<file path="src/rtl/veda_pkg.sv">
// Shared VEDA definitions: opcodes, instruction field helpers and the fetch FSM state type.
package veda_pkg;

  localparam logic [5:0] OP_JUMP = 6'd21;
  localparam logic [5:0] OP_BEQ  = 6'd19;

  typedef enum logic [0:0] {
    StRun,
    StDrain
  } fetch_state_e;

  function automatic logic [5:0] opcode_of(input logic [31:0] instr);
    return instr[31:26];
  endfunction

  function automatic logic [4:0] rs_of(input logic [31:0] instr);
    return instr[25:21];
  endfunction

  function automatic logic [4:0] rt_of(input logic [31:0] instr);
    return instr[20:16];
  endfunction

  function automatic logic [15:0] imm16_of(input logic [31:0] instr);
    return instr[15:0];
  endfunction

  function automatic logic [25:0] target26_of(input logic [31:0] instr);
    return instr[25:0];
  endfunction

endpackage

</file>
<file path="src/rtl/veda_fetch_unit_if.sv">
// Fetch unit bus bundle: instruction-memory read port, redirect input and decode handshake.
interface veda_fetch_unit_if #(
  parameter int unsigned ADDR_W = 5,
  parameter int unsigned DATA_W = 32
) ();

  logic              imem_req;
  logic [ADDR_W-1:0] imem_addr;
  logic              imem_rvalid;
  logic [DATA_W-1:0] imem_rdata;
  logic              redir_valid;
  logic [ADDR_W-1:0] redir_pc;
  logic              out_valid;
  logic              out_ready;
  logic [DATA_W-1:0] out_instr;
  logic [ADDR_W-1:0] out_pc;
  logic              busy;

  modport master (
    output imem_req, imem_addr, out_valid, out_instr, out_pc, busy,
    input  imem_rvalid, imem_rdata, redir_valid, redir_pc, out_ready
  );

  modport slave (
    input  imem_req, imem_addr, out_valid, out_instr, out_pc, busy,
    output imem_rvalid, imem_rdata, redir_valid, redir_pc, out_ready
  );

endinterface

</file>
<file path="src/rtl/veda_fetch_fifo.sv">
// Small in-order FIFO with registered head and a flush that empties it in one cycle.
module veda_fetch_fifo #(
  parameter int unsigned WIDTH = 37,
  parameter int unsigned DEPTH = 2,
  localparam int unsigned CntW = $clog2(DEPTH + 1)
) (
  input  logic             clk,
  input  logic             reset,
  input  logic             push_i,
  input  logic [WIDTH-1:0] push_data_i,
  input  logic             pop_i,
  input  logic             flush_i,
  output logic [WIDTH-1:0] head_o,
  output logic [CntW-1:0]  count_o
);

  localparam int unsigned PtrW = (DEPTH > 1) ? $clog2(DEPTH) : 1;

  logic [WIDTH-1:0] mem_q [DEPTH];
  logic [WIDTH-1:0] mem_d [DEPTH];
  logic [PtrW-1:0]  wr_q, wr_d, rd_q, rd_d;
  logic [CntW-1:0]  cnt_q, cnt_d;
  logic             do_pop;

  function automatic logic [PtrW-1:0] ptr_inc(input logic [PtrW-1:0] p);
    return (p == PtrW'(DEPTH - 1)) ? '0 : p + PtrW'(1);
  endfunction

  // A push into a full FIFO is legal only together with a pop; the caller guarantees it.
  always_comb begin
    mem_d  = mem_q;
    wr_d   = wr_q;
    rd_d   = rd_q;
    cnt_d  = cnt_q;
    do_pop = pop_i && (cnt_q != '0);
    if (flush_i) begin
      wr_d  = '0;
      rd_d  = '0;
      cnt_d = '0;
    end else begin
      if (push_i) begin
        mem_d[wr_q] = push_data_i;
        wr_d        = ptr_inc(wr_q);
      end
      if (do_pop) begin
        rd_d = ptr_inc(rd_q);
      end
      cnt_d = cnt_q + CntW'(push_i) - CntW'(do_pop);
    end
  end

  always_ff @(posedge clk) begin
    if (reset) begin
      mem_q <= '{default: '0};
      wr_q  <= '0;
      rd_q  <= '0;
      cnt_q <= '0;
    end else begin
      mem_q <= mem_d;
      wr_q  <= wr_d;
      rd_q  <= rd_d;
      cnt_q <= cnt_d;
    end
  end

  assign head_o  = mem_q[rd_q];
  assign count_o = cnt_q;

endmodule

</file>
<file path="src/rtl/veda_fetch_unit.sv">
// VEDA instruction fetch: PC, credit-limited imem reads, in-order queue to decode, redirect drain.
// Optional JUMP_PREDECODE_EN: a queued OP_JUMP word redirects fetch to its target on the next cycle.
module veda_fetch_unit
  import veda_pkg::*;
#(
  parameter int unsigned ADDR_W    = 5,
  parameter int unsigned DATA_W    = 32,
  parameter int unsigned BUF_DEPTH = 2,
  parameter int unsigned RESET_PC  = 0
) (
  input  logic            clk,
  input  logic            reset,
  veda_fetch_unit_if.master bus
);

  localparam int unsigned CntW = $clog2(BUF_DEPTH + 1);
  localparam int unsigned SumW = CntW + 1;
  localparam int unsigned EntW = ADDR_W + DATA_W;

  fetch_state_e      state_q, state_d;
  logic [ADDR_W-1:0] pc_q, pc_d;
  logic [CntW-1:0]   outst, outst_next, q_count;
  logic [ADDR_W-1:0] tag_head, redirect_pc;
  logic [EntW-1:0]   q_head;
  logic [SumW-1:0]   credit_used;
  logic              redirect, rsp_take, q_push, pop, issue;

`ifdef JUMP_PREDECODE_EN
  logic              jump_pend_q, jump_pend_d;
  logic [ADDR_W-1:0] jump_tgt_q, jump_tgt_d;

  always_comb begin
    jump_pend_d = q_push && (opcode_of(32'(bus.imem_rdata)) == OP_JUMP);
    jump_tgt_d  = ADDR_W'(target26_of(32'(bus.imem_rdata)));
  end

  always_ff @(posedge clk) begin
    if (reset) begin
      jump_pend_q <= 1'b0;
      jump_tgt_q  <= '0;
    end else begin
      jump_pend_q <= jump_pend_d;
      jump_tgt_q  <= jump_tgt_d;
    end
  end

  // The jump is the youngest queued word, so only in-flight reads need discarding.
  assign redirect    = bus.redir_valid | jump_pend_q;
  assign redirect_pc = bus.redir_valid ? bus.redir_pc : jump_tgt_q;
`else
  assign redirect    = bus.redir_valid;
  assign redirect_pc = bus.redir_pc;
`endif

  assign pop      = bus.out_valid & bus.out_ready;
  assign rsp_take = bus.imem_rvalid && (outst != '0);
  assign q_push   = rsp_take && (state_q == StRun) && !redirect;

  // A word leaving this cycle frees its slot, which keeps the one-per-cycle stream going.
  assign credit_used = SumW'(outst) + SumW'(q_count) - SumW'(pop);
  assign issue       = !reset && (state_q == StRun) && !redirect &&
                       (credit_used < SumW'(BUF_DEPTH));
  assign outst_next  = outst + CntW'(issue) - CntW'(rsp_take);

  always_comb begin
    pc_d    = pc_q;
    state_d = state_q;
    if (redirect) begin
      pc_d = redirect_pc;
    end else if (issue) begin
      pc_d = pc_q + ADDR_W'(1);
    end
    unique case (state_q)
      StRun:   if (redirect && (outst_next != '0)) state_d = StDrain;
      StDrain: if (outst_next == '0) state_d = StRun;
      default: state_d = StRun;
    endcase
  end

  always_ff @(posedge clk) begin
    if (reset) begin
      pc_q    <= ADDR_W'(RESET_PC);
      state_q <= StRun;
    end else begin
      pc_q    <= pc_d;
      state_q <= state_d;
    end
  end

  // Request tags; its occupancy is the outstanding-read count.
  veda_fetch_fifo #(
    .WIDTH(ADDR_W),
    .DEPTH(BUF_DEPTH)
  ) u_tag_fifo (
    .clk        (clk),
    .reset      (reset),
    .push_i     (issue),
    .push_data_i(pc_q),
    .pop_i      (rsp_take),
    .flush_i    (1'b0),
    .head_o     (tag_head),
    .count_o    (outst)
  );

  veda_fetch_fifo #(
    .WIDTH(EntW),
    .DEPTH(BUF_DEPTH)
  ) u_instr_fifo (
    .clk        (clk),
    .reset      (reset),
    .push_i     (q_push),
    .push_data_i({tag_head, bus.imem_rdata}),
    .pop_i      (pop),
    .flush_i    (bus.redir_valid),
    .head_o     (q_head),
    .count_o    (q_count)
  );

  assign bus.imem_req  = issue;
  assign bus.imem_addr = pc_q;
  assign bus.out_valid = (q_count != '0);
  assign bus.out_pc    = q_head[EntW-1:DATA_W];
  assign bus.out_instr = q_head[DATA_W-1:0];
  assign bus.busy      = (state_q == StDrain) || (outst != '0);

endmodule

</file>
<file path="src/flat_wrapper.sv">
// flat-port wrapper written by rule: the top's interface ports become plain ports
module veda_fetch_unit_flat import veda_pkg::*;
#(
  parameter int unsigned ADDR_W    = 5,
  parameter int unsigned DATA_W    = 32,
  parameter int unsigned BUF_DEPTH = 2,
  parameter int unsigned RESET_PC  = 0
)
  (clk, reset, bus_imem_req, bus_imem_addr, bus_out_valid, bus_out_instr, bus_out_pc, bus_busy, bus_imem_rvalid, bus_imem_rdata, bus_redir_valid, bus_redir_pc, bus_out_ready);
  veda_fetch_unit_if #(.ADDR_W(ADDR_W), .DATA_W(DATA_W)) bus_i ();
  input  logic clk;
  input  logic reset;
  output wire logic [$bits(bus_i.imem_req)-1:0] bus_imem_req;
  output wire logic [$bits(bus_i.imem_addr)-1:0] bus_imem_addr;
  output wire logic [$bits(bus_i.out_valid)-1:0] bus_out_valid;
  output wire logic [$bits(bus_i.out_instr)-1:0] bus_out_instr;
  output wire logic [$bits(bus_i.out_pc)-1:0] bus_out_pc;
  output wire logic [$bits(bus_i.busy)-1:0] bus_busy;
  input wire logic [$bits(bus_i.imem_rvalid)-1:0] bus_imem_rvalid;
  input wire logic [$bits(bus_i.imem_rdata)-1:0] bus_imem_rdata;
  input wire logic [$bits(bus_i.redir_valid)-1:0] bus_redir_valid;
  input wire logic [$bits(bus_i.redir_pc)-1:0] bus_redir_pc;
  input wire logic [$bits(bus_i.out_ready)-1:0] bus_out_ready;
  assign bus_imem_req = bus_i.imem_req;
  assign bus_imem_addr = bus_i.imem_addr;
  assign bus_out_valid = bus_i.out_valid;
  assign bus_out_instr = bus_i.out_instr;
  assign bus_out_pc = bus_i.out_pc;
  assign bus_busy = bus_i.busy;
  assign bus_i.imem_rvalid = bus_imem_rvalid;
  assign bus_i.imem_rdata = bus_imem_rdata;
  assign bus_i.redir_valid = bus_redir_valid;
  assign bus_i.redir_pc = bus_redir_pc;
  assign bus_i.out_ready = bus_out_ready;
  veda_fetch_unit #(.ADDR_W(ADDR_W), .DATA_W(DATA_W), .BUF_DEPTH(BUF_DEPTH), .RESET_PC(RESET_PC)) u_core (.clk(clk), .reset(reset), .bus(bus_i));
endmodule
</file>
<file path="config.mk">
export PLATFORM = asap7
export DESIGN_NAME = veda_fetch_unit_flat
export DESIGN_NICKNAME = d
export VERILOG_FILES = /design/src/rtl/veda_pkg.sv /design/src/rtl/veda_fetch_unit_if.sv /design/src/rtl/veda_fetch_fifo.sv /design/src/rtl/veda_fetch_unit.sv /design/src/flat_wrapper.sv
export SDC_FILE = /design/constraint.sdc
export NUM_CORES = 1
export LEC_CHECK = 0
export BUFFER_PORTS_ARGS = -buffer_cell BUFx2_ASAP7_75t_R
export CAP_MARGIN = 20
export CORE_AREA = 0.5 0.5 12.5 12.7
export CORNER = WC
export CTS_BUF_LIST = BUFx8_ASAP7_75t_R
export CTS_CLUSTER_DIAMETER = 8
export DETAILED_ROUTE_END_ITERATION = 7
export DIE_AREA = 0 0 13 13.2
export HOLD_SLACK_MARGIN = 12.0
export PLACE_DENSITY = 0.86
export SLEW_MARGIN = 40
export SYNTH_ARGS = -nofsm -noshare
export SYNTH_HDL_FRONTEND = slang
export SYNTH_SLANG_ARGS = --single-unit
</file>
<file path="constraint.sdc">
# times in ps, capacitances in fF
create_clock -name clk -period 475 [get_ports clk]
set_input_delay 47.5 -clock clk [delete_from_list [all_inputs] [get_ports clk]]
set_output_delay 47.5 -clock clk [all_outputs]
set_load 1 [all_outputs]
</file>
* Word level (Yosys, flattened, before mapping) *
Index checks and enable logic that the tools add are counted.

word-level totals
  word-level logic and storage cells = 80
  output and inout bits = 45
  register bits = 98
  input bits = 42

cells by class
  multiplexer cells = 21
  magnitude comparators = 7
  reductions and logical operators = 21
  add/subtract/negate cells = 12
  bitwise operators = 7

operators with widths
  operator                                                     count
  2-to-1 mux 37 bit                                            4
  bitwise mux 74 bit                                           1
  demux 37 bit (select 1 bit)                                  1
  2-to-1 mux 5 bit                                             6
  logical AND 1 bit                                            11
  bitwise mux 10 bit                                           1
  greater-or-equal comparator 2 bit (second input constant)    4
  inverter 1 -> 2 bit                                          4
  nonzero test 2 bit                                           4
  2-to-1 mux 1 bit                                             6
  subtractor 2 x 1 -> 2 bit                                    3
  adder 5 x 1 -> 5 bit (second input constant)                 1
  demux 5 bit (select 1 bit)                                   1
  adder 1 bit (second input constant)                          4
  adder 2 x 1 -> 2 bit                                         2
  less-than comparator 2 x 1 -> 1 bit (second input constant)  2
  adder 2 x 2 -> 3 bit                                         1
  less-than comparator 3 x 2 -> 1 bit (second input constant)  1
  subtractor 3 x 1 -> 3 bit                                    1
  logical NOT 1 bit                                            2
  logical NOT 2 bit                                            1
  inverter 1 bit                                               2
  one-hot mux 1 bit (2 select lines)                           1
  AND reduction 2 bit                                          1
  3 further kinds                                              3

* Depth between registers and ports, before layout *
  depth after elaboration = 11
  gate-level depth with buffers = 9
  depth with buffers taken out = 6

* By module *
From an unflattened synthesis, not the netlist that was laid out.

unflattened totals
  cells, all modules = 623
  area total of the unflattened synthesis = 81.517 µm²

by module, submodules not included
  module                                 area an instance (µm²)  cells each  seq. area each (µm²)  times used
  veda_fetch_fifo (u_core.u_instr_fifo)  62.373                  465         22.745                1
  veda_fetch_fifo (u_core.u_tag_fifo)    11.095                  84          4.082                 1
  veda_fetch_unit                        8.048                   74          1.750                 1

* Worst setup path after synthesis *
No wires, ideal clock.

  kind = reg-to-reg
  from = reg u_core.u_tag_fifo.cnt_q[1], in the netlist u_core.u_tag_fifo.count_o[1]
  to = reg u_core.u_instr_fifo.mem_q[32] (netlist name)
  stages on the path, launching flop included = 9
  data arrival time = 424.4 ps
  required time = 448.1 ps
  path buffers = 3
  slack = 23.8 ps
  period minus slack after synthesis = 451.2 ps
  library setup time = 26.9 ps
  cell sequence = DFFHQNx1 AND2x4 OR4x2 OR2x6 BUFx12f BUFx12f NAND2x1 OA211x2 BUFx6f

on the way
  cells in the longest elaborated chain, start to end = 5

RTL lines
  item                                  line                   text
  start, declared                       veda_fetch_fifo.sv:22  logic [CntW-1:0] cnt_q, cnt_d;
  start signal, assigned                veda_fetch_fifo.sv:62  cnt_q <= cnt_d;
  nonzero test 2 bit                    veda_fetch_unit.sv:56  assign rsp_take = bus.imem_rvalid && (outst != '0);
  logical AND 1 bit                     veda_fetch_unit.sv:56
  logical AND 1 bit (2 in a row)        veda_fetch_unit.sv:57  assign q_push = rsp_take && (state_q == StRun) && !redirect;
  AND reduction 2 bit (no source line)  -
  end signal, assigned                  veda_fetch_fifo.sv:59  mem_q <= mem_d;
  end, declared                         veda_fetch_fifo.sv:19  logic [WIDTH-1:0] mem_q [DEPTH];

Every way passes these cells.
A chain may end at the register's enable or synchronous reset.

* Worst setup path in the final report *
  from = reg u_core.u_tag_fifo.cnt_q[0], in the netlist u_core.u_tag_fifo.count_o[0]
  to = reg u_core.u_instr_fifo.mem_q[34] (netlist name)

Same word-level chain as after synthesis.

==> insert_results.sql <==
INSERT INTO impl_metrics (metric_group, metric, value, unit) VALUES
('detailed_routing', 'routed_wire_length_per_instance', '1.67', 'microns'),
('clock_network', 'tritoncts.num_buffers', '9', ''),
('final_layout', 'fillers', '694', ''),
('yosys', 'yosysTopAreaCellShare', '37.1', '%'),
('placed_design', 'postPlaceCellArea', '72.9', 'sq um'),
('yosys', 'yosys.area.top_type', 'DFFHQNx1', ''),
('detailed_routing', 'm4_wirelength', '94', 'microns'),
('yosys', 'netlist_cell_types', '33', ''),
('critical_path', 'worstRegToRegCells', '7', ''),
('critical_path', 'startpoint_of_the_most_critical_setup_path', 'u_core.u_tag_fifo.count_o[0]', ''),
('critical_path', 'cpPeakStageDelay', '86', 'ps'),
('clock_network', 'cts.reportedPaths.clkPinSlew', '27', 'ps'),
('detailed_routing', 'ant_nets', '0', ''),
('die', 'placeableCoreArea', '145', 'sq um'),
('sta', 'report.final.setup_viol', '0', ''),
('placed_design', 'gp_routability_congestion', '0.529', ''),
('clock_network', 'root_buffer_cell', 'BUFx8', ''),
('clock_network', 'post_cts_resize_count', '0', ''),
('clock_network', 'tritoncts', 'built', ''),
('power_and_ir_drop', 'largest_voltage_drop_on_the_vdd_net', '0.00193', 'V'),
('sta', 'slew_viol_final', '0', ''),
('critical_path', 'cp.arrival', '521', 'ps'),
('sta', 'finalWorstPathRequiredPeriod', '464', 'ps'),
('placed_design', 'buffer_ports.inserted', '86', ''),
('global_route', 'first_global_vias', '4527', ''),
('critical_path', 'rrSetupSlack', '11', 'ps'),
('worst_hold_path', 'hold-path-cell-count', '2', ''),
('sta', 'maxSlewHeadroom', '41.5', '%'),
('placed_design', 'place_hpwl', '757', 'microns'),
('clock_network', 'htree_depth', '3', ''),
('outcome', 'status', 'completed', ''),
('yosys', 'syn_area', '77.1', 'sq um'),
('yosys', 'syn-instance-count', '597', ''),
('global_route', 'grt_max_degree', '83', ''),
('detailed_routing', 'detailedRoute.firstPassIterationCount', '3', ''),
('final_layout', 'syn2layout_area_growth', '-0.492', '%'),
('yosys', 'syn_nets', '639', ''),
('detailed_routing', 'm2_length', '445', 'microns'),
('critical_path', 'worst-path-buf-inv', '2', ''),
('detailed_routing', 'detailedRoute.firstIterationViolations', '93', ''),
('yosys', 'area_contributors_post_synth', 'DFFHQNx1, NAND2x1, OA211x2, OA21x2, BUFx6f', ''),
('clock_network', 'max-clock-path-buffers', '2', ''),
('critical_path', 'cp_max_fo', '35', ''),
('die', 'fp.dieArea', '172', 'sq um'),
('critical_path', 'critical_path_depth', '7', ''),
('critical_path', 'cp.required', '532', 'ps'),
('clock_network', 'number_of_sinks_driven_by_the_clock_tree', '98', ''),
('critical_path', 'cp_cell_instances', 'AND2x4 -> OR4x2 -> OR2x6 -> BUFx16f -> BUFx16f -> NAND2x1 -> OA211x2', ''),
('detailed_routing', 'm3RoutedLength', '567', 'microns'),
('power_and_ir_drop', 'leakagePower', '1130', 'nW'),
('final_layout', 'n_antenna_cell', '0', ''),
('global_route', 'global_route.usage.total', '8.34', '%'),
('yosys', 'synth_seq_cells', '98', ''),
('sta', 'worst-slew-pin-transition', '187', 'ps'),
('detailed_routing', 'drt_drc_violations_left', '0', ''),
('die', 'die_y', '13.2', 'microns'),
('final_layout', 'design_area', '76.7', 'sq um'),
('detailed_routing', 'route.vias.total', '4686', ''),
('sta', 'fin_crit_sh', '97.7', '%'),
('sta', 'unrepaired_setup_endpoints_after_global_routing', 'no', ''),
('worst_hold_path', 'timing.hold.worst.start', 'bus_imem_rdata[21]', ''),
('yosys', 'synth.yosys.warnings', '1', ''),
('global_route', 'globalRouteOverflowTotal', '0', ''),
('die', 'floorplan.die.width', '13', 'microns'),
('yosys', 'synth_seq_area_share', '37.1', '%'),
('detailed_routing', 'avgViaCountPerCell', '6.86', ''),
('final_layout', 'share_of_layout_cells_above_drive_strength_1', '43.8', '%'),
('power_and_ir_drop', 'post-layout-total-power', '0.367', 'mW'),
('detailed_routing', 'detail_route.wirelength', '1140', 'microns'),
('sta', 'fmax', '2150', 'MHz'),
('critical_path', 'path_common_cell', 'BUFx16f', '');
-- worst paths after layout --
| path | endpoint |
|---|---|
| worst min register to register | u_core.u_tag_fifo.mem_q[9] |
| worst max register to register | u_core.u_instr_fifo.mem_q[34] |
| worst max-delay path | u_core.u_instr_fifo.mem_q[34] |
| worst min-delay path | u_core.u_instr_fifo.mem_q[58] |
-- report_power, final --
| group | switching (mW) | internal (mW) |
|---|---|---|
| registers | 0.00537 | 0.200 |
| logic | 0.0185 | 0.0228 |
| clock network | 0.0602 | 0.0580 |
| total | 0.0841 | 0.281 |
-- metal layers --
metal	vias up	GRT usage (%)	share of wire, %
M7	-	0	0
M6	0	0	0
M5	0	2.74	3.0
M4	60	2.66	8.2
M3	236	16.3	50
M2	2509	19.0	39
M1	1881	-	-
-- placed cells by master, fill, tap and decap left out, types with 2 or more instances in the layout --
cell | Yosys | layout
OA211x2 | 82 | 82
AO32x1 | 3 | 3
AO21x1 | 2 | 2
INVx1 | 58 | 58
INVx2 | 0 | 2
BUFx8 | 0 | 10
DFFHQNx1 | 98 | 97
BUFx6f | 25 | 2
OR4x1 | 2 | 2
NAND2x1 | 127 | 127
AO221x1 | 3 | 3
OR2x2 | 3 | 3
XOR2x2 | 2 | 2
BUFx2 | 38 | 95
INVx3 | 1 | 3
BUFx16f | 0 | 3
AND2x2 | 3 | 3
NOR2x1 | 3 | 3
AND4x1 | 4 | 4
AND3x1 | 9 | 9
OAI21x1 | 6 | 6
OA21x2 | 45 | 45
OR3x1 | 14 | 14
OR2x6 | 2 | 2
-- cell families after synthesis --
family                 after synthesis  share of synthesized area, %
buffers and inverters              180                          21.2
AND/OR/NAND/NOR                    172                          20.1
AO/OA/AOI/OAI                      144                          21.0
flip-flops                          98                          37.1
XOR/XNOR                             3                         0.624
-- cell type report --
cell class | instances | area [sq um] | area share, %
multi-input cells | 319 | 32.2 | 42.0
well taps | 90 | 2.62 | 3.42
clock inverters | 4 | 0.248 | 0.323
inverters | 59 | 2.62 | 3.42
repair buffers | 103 | 8.66 | 11.3
flip-flops and latches | 98 | 28.6 | 37.3
clock buffers | 10 | 1.75 | 2.28
-- worst register-to-register path: stages (launching register included) --
cell and delay (ps):
DFFHQNx1 86, AND2x4 40, OR4x2 83, OR2x6 56
BUFx16f 44, BUFx16f 60, NAND2x1 36, OA211x2 41
-- timing repair --
| item | in CTS | in global routing |
|---|---|---|
| endpoints found under the setup margin | 0 | 13 |
| hold endpoints to repair | 2 | 0 |
| hold buffers | 2 | 0 |
| setup buffers | 0 | 5 |
-- metrics by stage --
step	util, %	cells	worst slack (ps)	hold WS [ps]
2_1_floorplan	-	597	23.8	69.1
3_3_place_gp	50.3	658	46.1	86.2
6_report	52.9	683	10.8	20.3
5_1_grt	52.9	683	4.58	14.2
3_5_place_dp	50.3	658	37.9	88.0
4_1_cts	51.8	674	10.0	18.1
-- registers in the layout (all words and copies together), names as in the netlist --
| register | flops |
|---|---|
| u_core.state_q | 1 |
| u_core.u_tag_fifo.mem_q | 10 |
| u_core.u_instr_fifo.wr_q | 1 |
| u_core.u_instr_fifo.mem_q | 74 |
| u_core.u_tag_fifo.rd_q | 1 |
| u_core.u_tag_fifo.wr_q | 1 |
| u_core.u_instr_fifo.count_o | 2 |
| u_core.bus.imem_addr | 5 |
| u_core.u_instr_fifo.rd_q | 1 |
| u_core.u_tag_fifo.count_o | 2 |
-- synth_stat cells --
master and n:
XNOR2x2 1, DFFHQNx1 98, AOI22x1 1, OR5x1 1, OR4x1 2, BUFx2 38, NOR2x1 3, NAND2x2 1
INVx3 1, AO21x1 2, OA211x2 82, NAND2x1 127, BUFx3 27, AND2x4 1, OR4x2 1, AND4x1 4
AO221x1 3, OR2x2 3, INVx1 58, AO22x1 1, OR3x1 14, AND3x1 9, AO32x1 3, OAI21x1 6
OR2x6 2, AND2x2 3, AND5x1 1, BUFx4f 22, AOI21x1 1, XOR2x2 2, BUFx6f 25, OA21x2 45
BUFx12f 9
(Power assumes the default switching activity.)
